[src/rtl/mbox_req_arb_if.sv]
// Bundle of EBOX/channel request signals and the MBOX memory port seen by mbox_req_arb.
// The slave modport is the arbiter's view; master is the requesters plus memory side.
interface mbox_req_arb_if #(
  parameter int ADDR_W = 23,
  parameter int DATA_W = 36
);
  logic              eboxReq;
  logic              eboxRead;
  logic              eboxWrite;
  logic              eboxPSE;
  logic [ADDR_W-1:0] eboxVMA;
  logic [DATA_W-1:0] eboxWData;
  logic              chanReq;
  logic              chanWrite;
  logic [ADDR_W-1:0] chanAdr;
  logic [DATA_W-1:0] chanWData;
  logic              memReq;
  logic              memRead;
  logic              memWrite;
  logic              memPSE;
  logic [ADDR_W-1:0] memAdr;
  logic [DATA_W-1:0] memWData;
  logic              memDone;
  logic [DATA_W-1:0] memRData;
  logic              eboxResp;
  logic              chanResp;
  logic [DATA_W-1:0] rData;
  logic              nxmErr;
  logic              nxmClr;
  logic              busy;
  logic              owner;

  modport slave (
    input  eboxReq, eboxRead, eboxWrite, eboxPSE, eboxVMA, eboxWData,
    input  chanReq, chanWrite, chanAdr, chanWData,
    input  memDone, memRData, nxmClr,
    output memReq, memRead, memWrite, memPSE, memAdr, memWData,
    output eboxResp, chanResp, rData, nxmErr, busy, owner
  );

  modport master (
    output eboxReq, eboxRead, eboxWrite, eboxPSE, eboxVMA, eboxWData,
    output chanReq, chanWrite, chanAdr, chanWData,
    output memDone, memRData, nxmClr,
    input  memReq, memRead, memWrite, memPSE, memAdr, memWData,
    input  eboxResp, chanResp, rData, nxmErr, busy, owner
  );
endinterface

[src/rtl/mbox_req_arb.sv]
// Two-requester (EBOX / channel) arbiter and sequencer for the MBOX memory port,
// with a per-cycle watchdog that reports non-existent memory.
module mbox_req_arb #(
  parameter int ADDR_W   = 23,
  parameter int DATA_W   = 36,
  parameter int TIMEOUT  = 255,
  parameter int EBOX_PRI = 1
) (
  input  logic clk,
  input  logic resetN,
  mbox_req_arb_if.slave bus
);

  typedef enum logic [1:0] {
    S_IDLE = 2'd0,
    S_WAIT = 2'd1,
    S_RESP = 2'd2
  } state_t;

  localparam logic [7:0] TMO_LAST = 8'(TIMEOUT - 1);

  state_t            state;
  logic [7:0]        timer;
  logic              rr_ptr;   // 1 = channel is favoured on the next tie
  logic              pick_chan;

  logic              mem_req;
  logic              mem_read;
  logic              mem_write;
  logic              mem_pse;
  logic [ADDR_W-1:0] mem_adr;
  logic [DATA_W-1:0] mem_wdata;
  logic              ebox_resp;
  logic              chan_resp;
  logic [DATA_W-1:0] r_data;
  logic              nxm_err;
  logic              busy_q;
  logic              owner_q;

  always_comb begin
    pick_chan = 1'b0;
    if (bus.chanReq && !bus.eboxReq)
      pick_chan = 1'b1;
    else if (bus.chanReq && bus.eboxReq && EBOX_PRI == 0)
      pick_chan = rr_ptr;
  end

  always_ff @(posedge clk or negedge resetN) begin
    if (!resetN) begin
      state     <= S_IDLE;
      timer     <= '0;
      rr_ptr    <= 1'b0;
      mem_req   <= 1'b0;
      mem_read  <= 1'b0;
      mem_write <= 1'b0;
      mem_pse   <= 1'b0;
      mem_adr   <= '0;
      mem_wdata <= '0;
      ebox_resp <= 1'b0;
      chan_resp <= 1'b0;
      r_data    <= '0;
      nxm_err   <= 1'b0;
      busy_q    <= 1'b0;
      owner_q   <= 1'b0;
    end else begin
      // NOTE: non-blocking defaults make these one-cycle strobes; a later
      // assignment in the same block overrides them for this edge only.
      mem_req   <= 1'b0;
      ebox_resp <= 1'b0;
      chan_resp <= 1'b0;
      if (bus.nxmClr)
        nxm_err <= 1'b0;

      case (state)
        S_IDLE: begin
          if (bus.eboxReq || bus.chanReq) begin
            state   <= S_WAIT;
            timer   <= '0;
            mem_req <= 1'b1;
            busy_q  <= 1'b1;
            owner_q <= pick_chan;
            if (pick_chan) begin
              mem_adr   <= bus.chanAdr;
              mem_wdata <= bus.chanWData;
              mem_read  <= ~bus.chanWrite;
              mem_write <= bus.chanWrite;
              mem_pse   <= 1'b0;
            end else begin
              mem_adr   <= bus.eboxVMA;
              mem_wdata <= bus.eboxWData;
              mem_read  <= bus.eboxRead;
              mem_write <= bus.eboxWrite;
              mem_pse   <= bus.eboxPSE;
            end
          end
        end

        S_WAIT: begin
          // Completion takes precedence over a watchdog expiring on the same edge.
          if (bus.memDone) begin
            if (mem_read)
              r_data <= bus.memRData;
            state     <= S_RESP;
            ebox_resp <= ~owner_q;
            chan_resp <= owner_q;
          end else if (timer == TMO_LAST) begin
            nxm_err   <= 1'b1;
            r_data    <= '0;
            state     <= S_RESP;
            ebox_resp <= ~owner_q;
            chan_resp <= owner_q;
          end else begin
            timer <= timer + 8'd1;
          end
        end

        S_RESP: begin
          busy_q    <= 1'b0;
          mem_read  <= 1'b0;
          mem_write <= 1'b0;
          mem_pse   <= 1'b0;
          rr_ptr    <= ~owner_q;
          state     <= S_IDLE;
        end

        default: state <= S_IDLE;
      endcase
    end
  end

  assign bus.memReq   = mem_req;
  assign bus.memRead  = mem_read;
  assign bus.memWrite = mem_write;
  assign bus.memPSE   = mem_pse;
  assign bus.memAdr   = mem_adr;
  assign bus.memWData = mem_wdata;
  assign bus.eboxResp = ebox_resp;
  assign bus.chanResp = chan_resp;
  assign bus.rData    = r_data;
  assign bus.nxmErr   = nxm_err;
  assign bus.busy     = busy_q;
  assign bus.owner    = owner_q;

endmodule

[src/flat_wrapper.sv]
// flat-port wrapper written by rule: the top's interface ports become plain ports
module mbox_req_arb_flat 
#(
  parameter int ADDR_W   = 23,
  parameter int DATA_W   = 36,
  parameter int TIMEOUT  = 255,
  parameter int EBOX_PRI = 1
)
  (clk, resetN, bus_eboxReq, bus_eboxRead, bus_eboxWrite, bus_eboxPSE, bus_eboxVMA, bus_eboxWData, bus_chanReq, bus_chanWrite, bus_chanAdr, bus_chanWData, bus_memDone, bus_memRData, bus_nxmClr, bus_memReq, bus_memRead, bus_memWrite, bus_memPSE, bus_memAdr, bus_memWData, bus_eboxResp, bus_chanResp, bus_rData, bus_nxmErr, bus_busy, bus_owner);
  mbox_req_arb_if #(.ADDR_W(ADDR_W), .DATA_W(DATA_W)) bus_i ();
  input  logic clk;
  input  logic resetN;
  input wire logic [$bits(bus_i.eboxReq)-1:0] bus_eboxReq;
  input wire logic [$bits(bus_i.eboxRead)-1:0] bus_eboxRead;
  input wire logic [$bits(bus_i.eboxWrite)-1:0] bus_eboxWrite;
  input wire logic [$bits(bus_i.eboxPSE)-1:0] bus_eboxPSE;
  input wire logic [$bits(bus_i.eboxVMA)-1:0] bus_eboxVMA;
  input wire logic [$bits(bus_i.eboxWData)-1:0] bus_eboxWData;
  input wire logic [$bits(bus_i.chanReq)-1:0] bus_chanReq;
  input wire logic [$bits(bus_i.chanWrite)-1:0] bus_chanWrite;
  input wire logic [$bits(bus_i.chanAdr)-1:0] bus_chanAdr;
  input wire logic [$bits(bus_i.chanWData)-1:0] bus_chanWData;
  input wire logic [$bits(bus_i.memDone)-1:0] bus_memDone;
  input wire logic [$bits(bus_i.memRData)-1:0] bus_memRData;
  input wire logic [$bits(bus_i.nxmClr)-1:0] bus_nxmClr;
  output wire logic [$bits(bus_i.memReq)-1:0] bus_memReq;
  output wire logic [$bits(bus_i.memRead)-1:0] bus_memRead;
  output wire logic [$bits(bus_i.memWrite)-1:0] bus_memWrite;
  output wire logic [$bits(bus_i.memPSE)-1:0] bus_memPSE;
  output wire logic [$bits(bus_i.memAdr)-1:0] bus_memAdr;
  output wire logic [$bits(bus_i.memWData)-1:0] bus_memWData;
  output wire logic [$bits(bus_i.eboxResp)-1:0] bus_eboxResp;
  output wire logic [$bits(bus_i.chanResp)-1:0] bus_chanResp;
  output wire logic [$bits(bus_i.rData)-1:0] bus_rData;
  output wire logic [$bits(bus_i.nxmErr)-1:0] bus_nxmErr;
  output wire logic [$bits(bus_i.busy)-1:0] bus_busy;
  output wire logic [$bits(bus_i.owner)-1:0] bus_owner;
  assign bus_i.eboxReq = bus_eboxReq;
  assign bus_i.eboxRead = bus_eboxRead;
  assign bus_i.eboxWrite = bus_eboxWrite;
  assign bus_i.eboxPSE = bus_eboxPSE;
  assign bus_i.eboxVMA = bus_eboxVMA;
  assign bus_i.eboxWData = bus_eboxWData;
  assign bus_i.chanReq = bus_chanReq;
  assign bus_i.chanWrite = bus_chanWrite;
  assign bus_i.chanAdr = bus_chanAdr;
  assign bus_i.chanWData = bus_chanWData;
  assign bus_i.memDone = bus_memDone;
  assign bus_i.memRData = bus_memRData;
  assign bus_i.nxmClr = bus_nxmClr;
  assign bus_memReq = bus_i.memReq;
  assign bus_memRead = bus_i.memRead;
  assign bus_memWrite = bus_i.memWrite;
  assign bus_memPSE = bus_i.memPSE;
  assign bus_memAdr = bus_i.memAdr;
  assign bus_memWData = bus_i.memWData;
  assign bus_eboxResp = bus_i.eboxResp;
  assign bus_chanResp = bus_i.chanResp;
  assign bus_rData = bus_i.rData;
  assign bus_nxmErr = bus_i.nxmErr;
  assign bus_busy = bus_i.busy;
  assign bus_owner = bus_i.owner;
  mbox_req_arb #(.ADDR_W(ADDR_W), .DATA_W(DATA_W), .TIMEOUT(TIMEOUT), .EBOX_PRI(EBOX_PRI)) u_core (.clk(clk), .resetN(resetN), .bus(bus_i));
endmodule
[config.mk]
export PLATFORM = ihp-sg13g2
export DESIGN_NAME = mbox_req_arb_flat
export DESIGN_NICKNAME = d
export VERILOG_FILES = /design/src/rtl/mbox_req_arb_if.sv /design/src/rtl/mbox_req_arb.sv /design/src/flat_wrapper.sv
export SDC_FILE = /design/constraint.sdc
export NUM_CORES = 1
export LEC_CHECK = 0
export ABC_AREA = 1
export BUFFER_PORTS_ARGS = -buffer_cell sg13g2_buf_2
export CAP_MARGIN = 0
export CORE_AREA = 35 35 219 222
export CTS_BUF_LIST = sg13g2_buf_4 sg13g2_buf_8 sg13g2_buf_16
export DETAILED_ROUTE_END_ITERATION = 12
export DIE_AREA = 0 0 254 257
export GPL_TIMING_DRIVEN = 0
export PLACE_DENSITY_LB_ADDON = 0.3
export SLEW_MARGIN = 15
export SYNTH_ARGS = -nofsm -noshare
export SYNTH_HDL_FRONTEND = slang
export SYNTH_SLANG_ARGS = --single-unit
[constraint.sdc]
create_clock -name clk -period 0.9 [get_ports clk]
set_input_delay 0.135 -clock clk [delete_from_list [all_inputs] [get_ports clk]]
set_output_delay 0.135 -clock clk [all_outputs]
set_load 0.05 [all_outputs]
# Word-level counts from Yosys, hierarchy flattened
# Cells that the tools add are included.
[op_classes] addsub=1 eq_ne=8 muxes=37 n_bitwise=2 n_reduce_logical=12
[ops] operator="2-to-1 mux 36 bit" n=4
[ops] operator="2-to-1 mux 8 bit" n=3
[ops] operator="2-to-1 mux 23 bit" n=1
[ops] operator="2-to-1 mux 1 bit" n=20
[ops] operator="case mux 8 bit (2 select lines)" n=1
[ops] operator="adder 8 x 1 -> 8 bit, second input constant" n=1
[ops] operator="== test 8 bit, second input constant" n=1
[ops] operator="case mux 1 bit (2 select lines)" n=4
[ops] operator="2-to-1 mux 2 bit" n=3
[ops] operator="AND reduction 2 bit" n=3
[ops] operator="nonzero test 2 bit" n=3
[ops] operator="inequality test 2 x 1 -> 1 bit, second input constant" n=2
[ops] operator="inequality test 2 bit, second input constant" n=2
[ops] operator="case mux 2 bit (2 select lines)" n=1
[ops] operator="AND reduction 4 bit" n=1
[ops] operator="inequality test 3 x 2 -> 1 bit, second input constant" n=1
[ops] operator="AND reduction 3 bit" n=1
[ops] operator="== test 2 x 1 -> 1 bit, second input constant" n=1
[ops] operator="== test 2 bit, second input constant" n=1
[ops] operator="zero test 2 bit" n=1
[ops] operator="NOT 1 bit" n=2
[ops] operator="logical AND 1 bit" n=1
[ops] operator="zero test 1 bit" n=1
[ops] operator="logical OR 1 bit" n=1
[word_totals] reg_bits=114 input_bits=164 out_inout_bits=104 elab_cells=74

# Depth between registers and ports, before layout
[depth] ltp_word=6 depth_mapped=10

# Least setup slack after synthesis
# Ideal clock, no wire load.
[synth_path] path_type="reg2reg" startpoint="register u_core.mem_read (netlist: u_core.bus.memRead)" endpoint="register u_core.r_data[10] (netlist: u_core.bus.rData[10])" t_arrival_ns=0.884 setup_slack_ns=-0.105 path_stages_with_launch=5 n_path_buf=2 period_less_slack_ns=1.005 cell_sequence="dfrbpq_1 -> buf_1 -> buf_1 -> nand4_1 -> nand2_2"
[synth_between] elab_chain_cells=2
[synth_rtl] element="start, declared" line="mbox_req_arb.sv:28" source="logic mem_read;"
[synth_rtl] element="start signal, assigned" line="mbox_req_arb.sv:85" source="mem_read <= ~bus.chanWrite;"
[synth_rtl] element="start signal, assigned" line="mbox_req_arb.sv:91" source="mem_read <= bus.eboxRead;"
[synth_rtl] element="inequality test 2 x 1 -> 1 bit (no line)"
[synth_rtl] element="AND reduction 3 bit (no line)"
[synth_rtl] element="end signal, assigned" line="mbox_req_arb.sv:102" source="r_data <= bus.memRData;"
[synth_rtl] element="end, declared" line="mbox_req_arb.sv:35" source="logic [DATA_W-1:0] r_data;"
# No other way between the ends.
# A chain may end at the register's enable or synchronous reset.

# Final worst setup path
[layout_path] startpoint="register u_core.state[1]" endpoint="register u_core.mem_wdata[6] (netlist: u_core.bus.memWData[6])"
[layout_between] elab_chain_cells=2
[layout_rtl] element="start, declared" line="mbox_req_arb.sv:22" source="state_t state;"
[layout_rtl] element="start signal, assigned" line="mbox_req_arb.sv:50" source="state <= S_IDLE;"
[layout_rtl] element="start signal, assigned" line="mbox_req_arb.sv:77" source="state <= S_WAIT;"
[layout_rtl] element="start signal, assigned" line="mbox_req_arb.sv:103" source="state <= S_RESP;"
[layout_rtl] element="zero test 2 bit" line="mbox_req_arb.sv:74" source="case (state)"
[layout_rtl] element="AND reduction 2 bit (no line)"
[layout_rtl] element="end signal, assigned" line="mbox_req_arb.sv:84" source="mem_wdata <= bus.chanWData;"
[layout_rtl] element="end signal, assigned" line="mbox_req_arb.sv:90" source="mem_wdata <= bus.eboxWData;"
[layout_rtl] element="end, declared" line="mbox_req_arb.sv:32" source="logic [DATA_W-1:0] mem_wdata;"
# No other way between the ends.

==> reports/results.md <==
| Item | This run | Unit |
|:---|:---|:---|
| Overflow left after global routing | 0 | - |
| Initial drt markers | 506 | - |
| RSZ-0062 raised after global routing | true | - |
| Seq cells post-synth | 114 | - |
| Total Routed Length | 42600 | µm |
| Metal3 Wirelength | 18500 | µm |
| Initial Util | 29.8 | % |
| Last weighted congestion value of the routability-driven placer | 0.611 | - |
| Clock buffer count from CTS | 49 | - |
| Hold Path Class | in2reg | - |
| Max-slew violations | 0 | - |
| Overall Power | 33.6 | mW |
| Clock-pin slew of the registers on the worst-case setup and hold paths | 0.03 | ns |
| Setup clock skew after layout | 0.00477 | ns |
| Core region area | 33400 | µm² |
| Max-fanout violation count | 1 | - |
| CTS root buf | sg13g2_buf_8 | - |
| Flop-to-flop setup slack | -0.21 | ns |
| Number of nets in the layout | 1353 | - |
| Peak clock frequency supported by timing | 898 | MHz |
| Outcome | finished, violations left | - |
| Detail Route Antenna Nets | 0 | - |
| Highest metal used | Metal4 | - |
| Share of the clock period used by the worst path after layout | 124 | % |
| Worst Path Arrival | 1.34 | ns |
| Height of the die | 257 | µm |
| Data required, critical path | 1.12 | ns |
| X dimension of the die | 254 | µm |
| First-pass GRT wire length | 59200 | µm |
| Die area | 65300 | µm² |
| Compound-gate portion of the synthesized area | 13.1 | % |
| Most used cell along the critical path | sg13g2_buf_16 | - |
| Startpoint type of the worst setup path | flip-flop | - |
| Failing checks | fanout limit, setup timing | - |
| Layout Area Growth over Synthesis | 93.6 | % |
| Yosys Warn Count | 1 | - |
| Multiplexer share of the synthesized area | 0 | % |
| Final core area utilization | 57.7 | % |
| Min setup slack post-route | -0.214 | ns |
| Critical path class | reg2reg | - |
| Clock tree from TritonCTS | built | - |
| Antenna cells | 0 | - |
| Placement Rows | 48 | - |
| Skew-Pair Late Insertion Delay | 0.37 | ns |
| Total of endpoints with negative setup slack in the final report | 110 | - |
| Max stage delay on crit path | 0.21 | ns |
| CP max FO | 8 | - |
| Number of top-level pins | 268 | - |
| Overall Global Routing Usage | 8.29 | % |
| Critical path buffer and inverter count | 7 | - |
| Critical path endpoint category | flip-flop | - |
| Routed via count divided by cell count | 5.74 | - |
| Final hold viol count | 0 | - |
| Count of buffers inserted at the top-level ports | 267 | - |
| Per-instance average area after synthesis | 16.6 | µm² |
| Fraction of synthesized cell area in xor and xnor cells | 0 | % |
| Crit-path leading delay family | buffers and inverters | - |
| Maximum number of pins on one net before global-route repair | 17 | - |
| Count of unresolved DRC violations after routing | 0 | - |
| Deepest clock path buffer count | 3 | - |
| Area of the mapped netlist | 9950 | µm² |
| Layout cell share with drive strength beyond 1 | 45.3 | % |
| Number of global-route vias before repair | 7039 | - |
| Initial antenna violation count | 0 | - |
| DP HPWL | 29400 | µm |
| Detailed Routing Iterations Pass 1 | 4 | - |
| Pleak | 1120 | nW |
| Power per Cell Area | 1750 | nW/µm² |
| Worst relative slew slack | 87.5 | % |
| CTS H-tree depth | 5 | - |
| Crit-path slowest cell | sg13g2_dfrbpq_2 | - |
| Share of synthesized cell area in and, or, nand and nor gates | 21.2 | % |
| IR drop worst, VDD | 33.2 | mV |
| Number of clock sinks seen by CTS | 114 | - |
| Actual transition at the worst max-transition pin | 0.315 | ns |
| Max-capacitance violation count | 0 | - |
| Critical-path cell list | inv_8 > nand2_2 > nand3_1 > buf_8 > buf_16 > buf_16 > buf_4 > buf_16 > buf_16 > a22oi_1 | - |
| Metal2 routed wirelength after detailed routing | 22300 | µm |
| Number of nets produced by synthesis | 763 | - |
| Via total after detailed routing | 6888 | - |
| Sequential fraction of the synthesis area | 56.2 | % |
| Combinational family with the most area after synthesis | simple AND/OR/NAND/NOR gates | - |
| Well-tap cell count | 0 | - |
| Cells after synthesis | 599 | - |
| Mean routed wirelength per cell | 35.5 | µm |
| Shortest clock period the worst path allows after layout | 1.11 | ns |
| Count of unique library cells instantiated by Yosys | 23 | - |
| WL Metal4 | 1880 | µm |
-- worst register-to-register path: stages (launching register included) --
cell,delay [ns]
sg13g2_dfrbpq_2,0.21
sg13g2_inv_8,0.03
sg13g2_nand2_2,0.03
sg13g2_nand3_1,0.12
sg13g2_buf_8,0.12
sg13g2_buf_16,0.08
sg13g2_buf_16,0.07
sg13g2_buf_4,0.08
sg13g2_buf_16,0.08
sg13g2_buf_16,0.07
sg13g2_a22oi_1,0.09
-- where the power goes --
part / internal, mW / switching (mW)
clock: 5.31 / 2.16
combinational: 6.83 / 8.27
sequential: 10.1 / 0.955
-- per-stage QoR --
stage                     worst slack (ns)  instance area (µm²)  cells  hold slack, ns  setup TNS, ns
after floorplan                    -0.0368                 9970    599           0.216          -1.10
after global placement               -1.02                12400    866           0.273        -128.84
after detailed placement            -0.852                12900    930           0.278         -83.58
after CTS                           -0.217                18500   1197          0.0249         -17.30
after global routing                -0.267                19300   1201          0.0367         -23.73
final                               -0.214                19300   1201          0.0406         -17.41
-- kinds of logic after synthesis --
| logic type | Yosys count |
|---|---|
| AND/OR/NAND/NOR | 234 |
| buffers and inverters | 120 |
| AO/OA/AOI/OAI | 131 |
| flip-flops | 114 |
-- per-layer routing --
| layer | up-vias | GRT usage, % |
|---|---|---|
| Metal1 | 3302 | - |
| Metal4 | 0 | 0.446 |
| Metal2 | 3301 | 20.6 |
| Metal3 | 285 | 13.0 |
| Metal5 | - | 0 |
-- Yosys cell counts --
cell type | instances | area, µm²
sg13g2_dfrbpq_1 | 114 | 5580
sg13g2_nand2_1 | 104 | 755
sg13g2_inv_1 | 72 | 392
sg13g2_a21oi_1 | 65 | 590
sg13g2_nand2_2 | 65 | 708
sg13g2_a22oi_1 | 59 | 640
sg13g2_nand4_1 | 36 | 392
sg13g2_buf_1 | 30 | 218
sg13g2_nand3_1 | 12 | 109
sg13g2_nor2_1 | 8 | 58.1
sg13g2_buf_2 | 6 | 54.4
sg13g2_o21ai_1 | 5 | 45.4
sg13g2_buf_8 | 4 | 94.3
sg13g2_buf_16 | 3 | 136
sg13g2_inv_2 | 3 | 21.8
sg13g2_nor2_2 | 3 | 32.7
sg13g2_nor2b_1 | 3 | 27.2
sg13g2_a21o_1 | 2 | 25.4
sg13g2_buf_4 | 1 | 14.5
sg13g2_inv_8 | 1 | 18.1
sg13g2_nand2b_1 | 1 | 9.07
sg13g2_nor3_1 | 1 | 9.07
sg13g2_nor4_1 | 1 | 10.9
-- final cells by class --
class	count	area (µm²)
Buffer	42	766
Clock buffer	49	1500
Clock inverter	14	76.2
Fill cell	1638	14100
Inverter	76	455
Multi-Input combinational cell	365	3720
Sequential cell	114	5600
Timing Repair Buffer	541	7130
-- cell usage in the layout, fill, tap and decap left out, types with 2 or more instances in the layout --
cell / count
sg13g2_a21o_1: 2
sg13g2_a21oi_1: 30
sg13g2_a21oi_2: 35
sg13g2_a22oi_1: 59
sg13g2_buf_1: 83
sg13g2_buf_16: 41
sg13g2_buf_2: 244
sg13g2_buf_4: 40
sg13g2_buf_8: 67
sg13g2_dfrbpq_1: 103
sg13g2_dfrbpq_2: 11
sg13g2_dlygate4sd3_1: 157
sg13g2_inv_1: 83
sg13g2_inv_2: 3
sg13g2_inv_4: 2
sg13g2_inv_8: 2
sg13g2_nand2_1: 77
sg13g2_nand2_2: 92
sg13g2_nand3_1: 12
sg13g2_nand4_1: 36
sg13g2_nor2_1: 5
sg13g2_nor2_2: 6
sg13g2_nor2b_1: 2
sg13g2_o21ai_1: 5
-- path summary, 6_finish.rpt --
check                                         start                endpoint  cells after the start
worst min register to register  u_core.bus.rData[8]     u_core.bus.rData[8]                      2
max in group asynchronous                    resetN   u_core.bus.memAdr[10]                      5
worst min-delay path                   bus_eboxRead      u_core.bus.memRead                      4
worst max-delay path                u_core.state[1]  u_core.bus.memWData[6]                     10
min in group asynchronous                    resetN       u_core.bus.nxmErr                      2
worst max register to register      u_core.state[1]  u_core.bus.memWData[6]                     10
-- flip-flops by register name (all words and copies together) (netlist names), 2 cells and up --
signal               count
u_core.bus.memAdr       23
u_core.bus.memWData     36
u_core.bus.rData        36
u_core.state             2
u_core.timer             8
-- timing repair --
action / 4_1_cts / 5_1_grt
endpoints found under the setup margin: 128 / 167
resized for setup: 169 / 107
hold buffers: 157 / 0
setup buffers: 57 / 17
endpoints found under the hold margin: 98 / 0
pin swaps: 25 / 38
(Power assumes the default switching activity.)
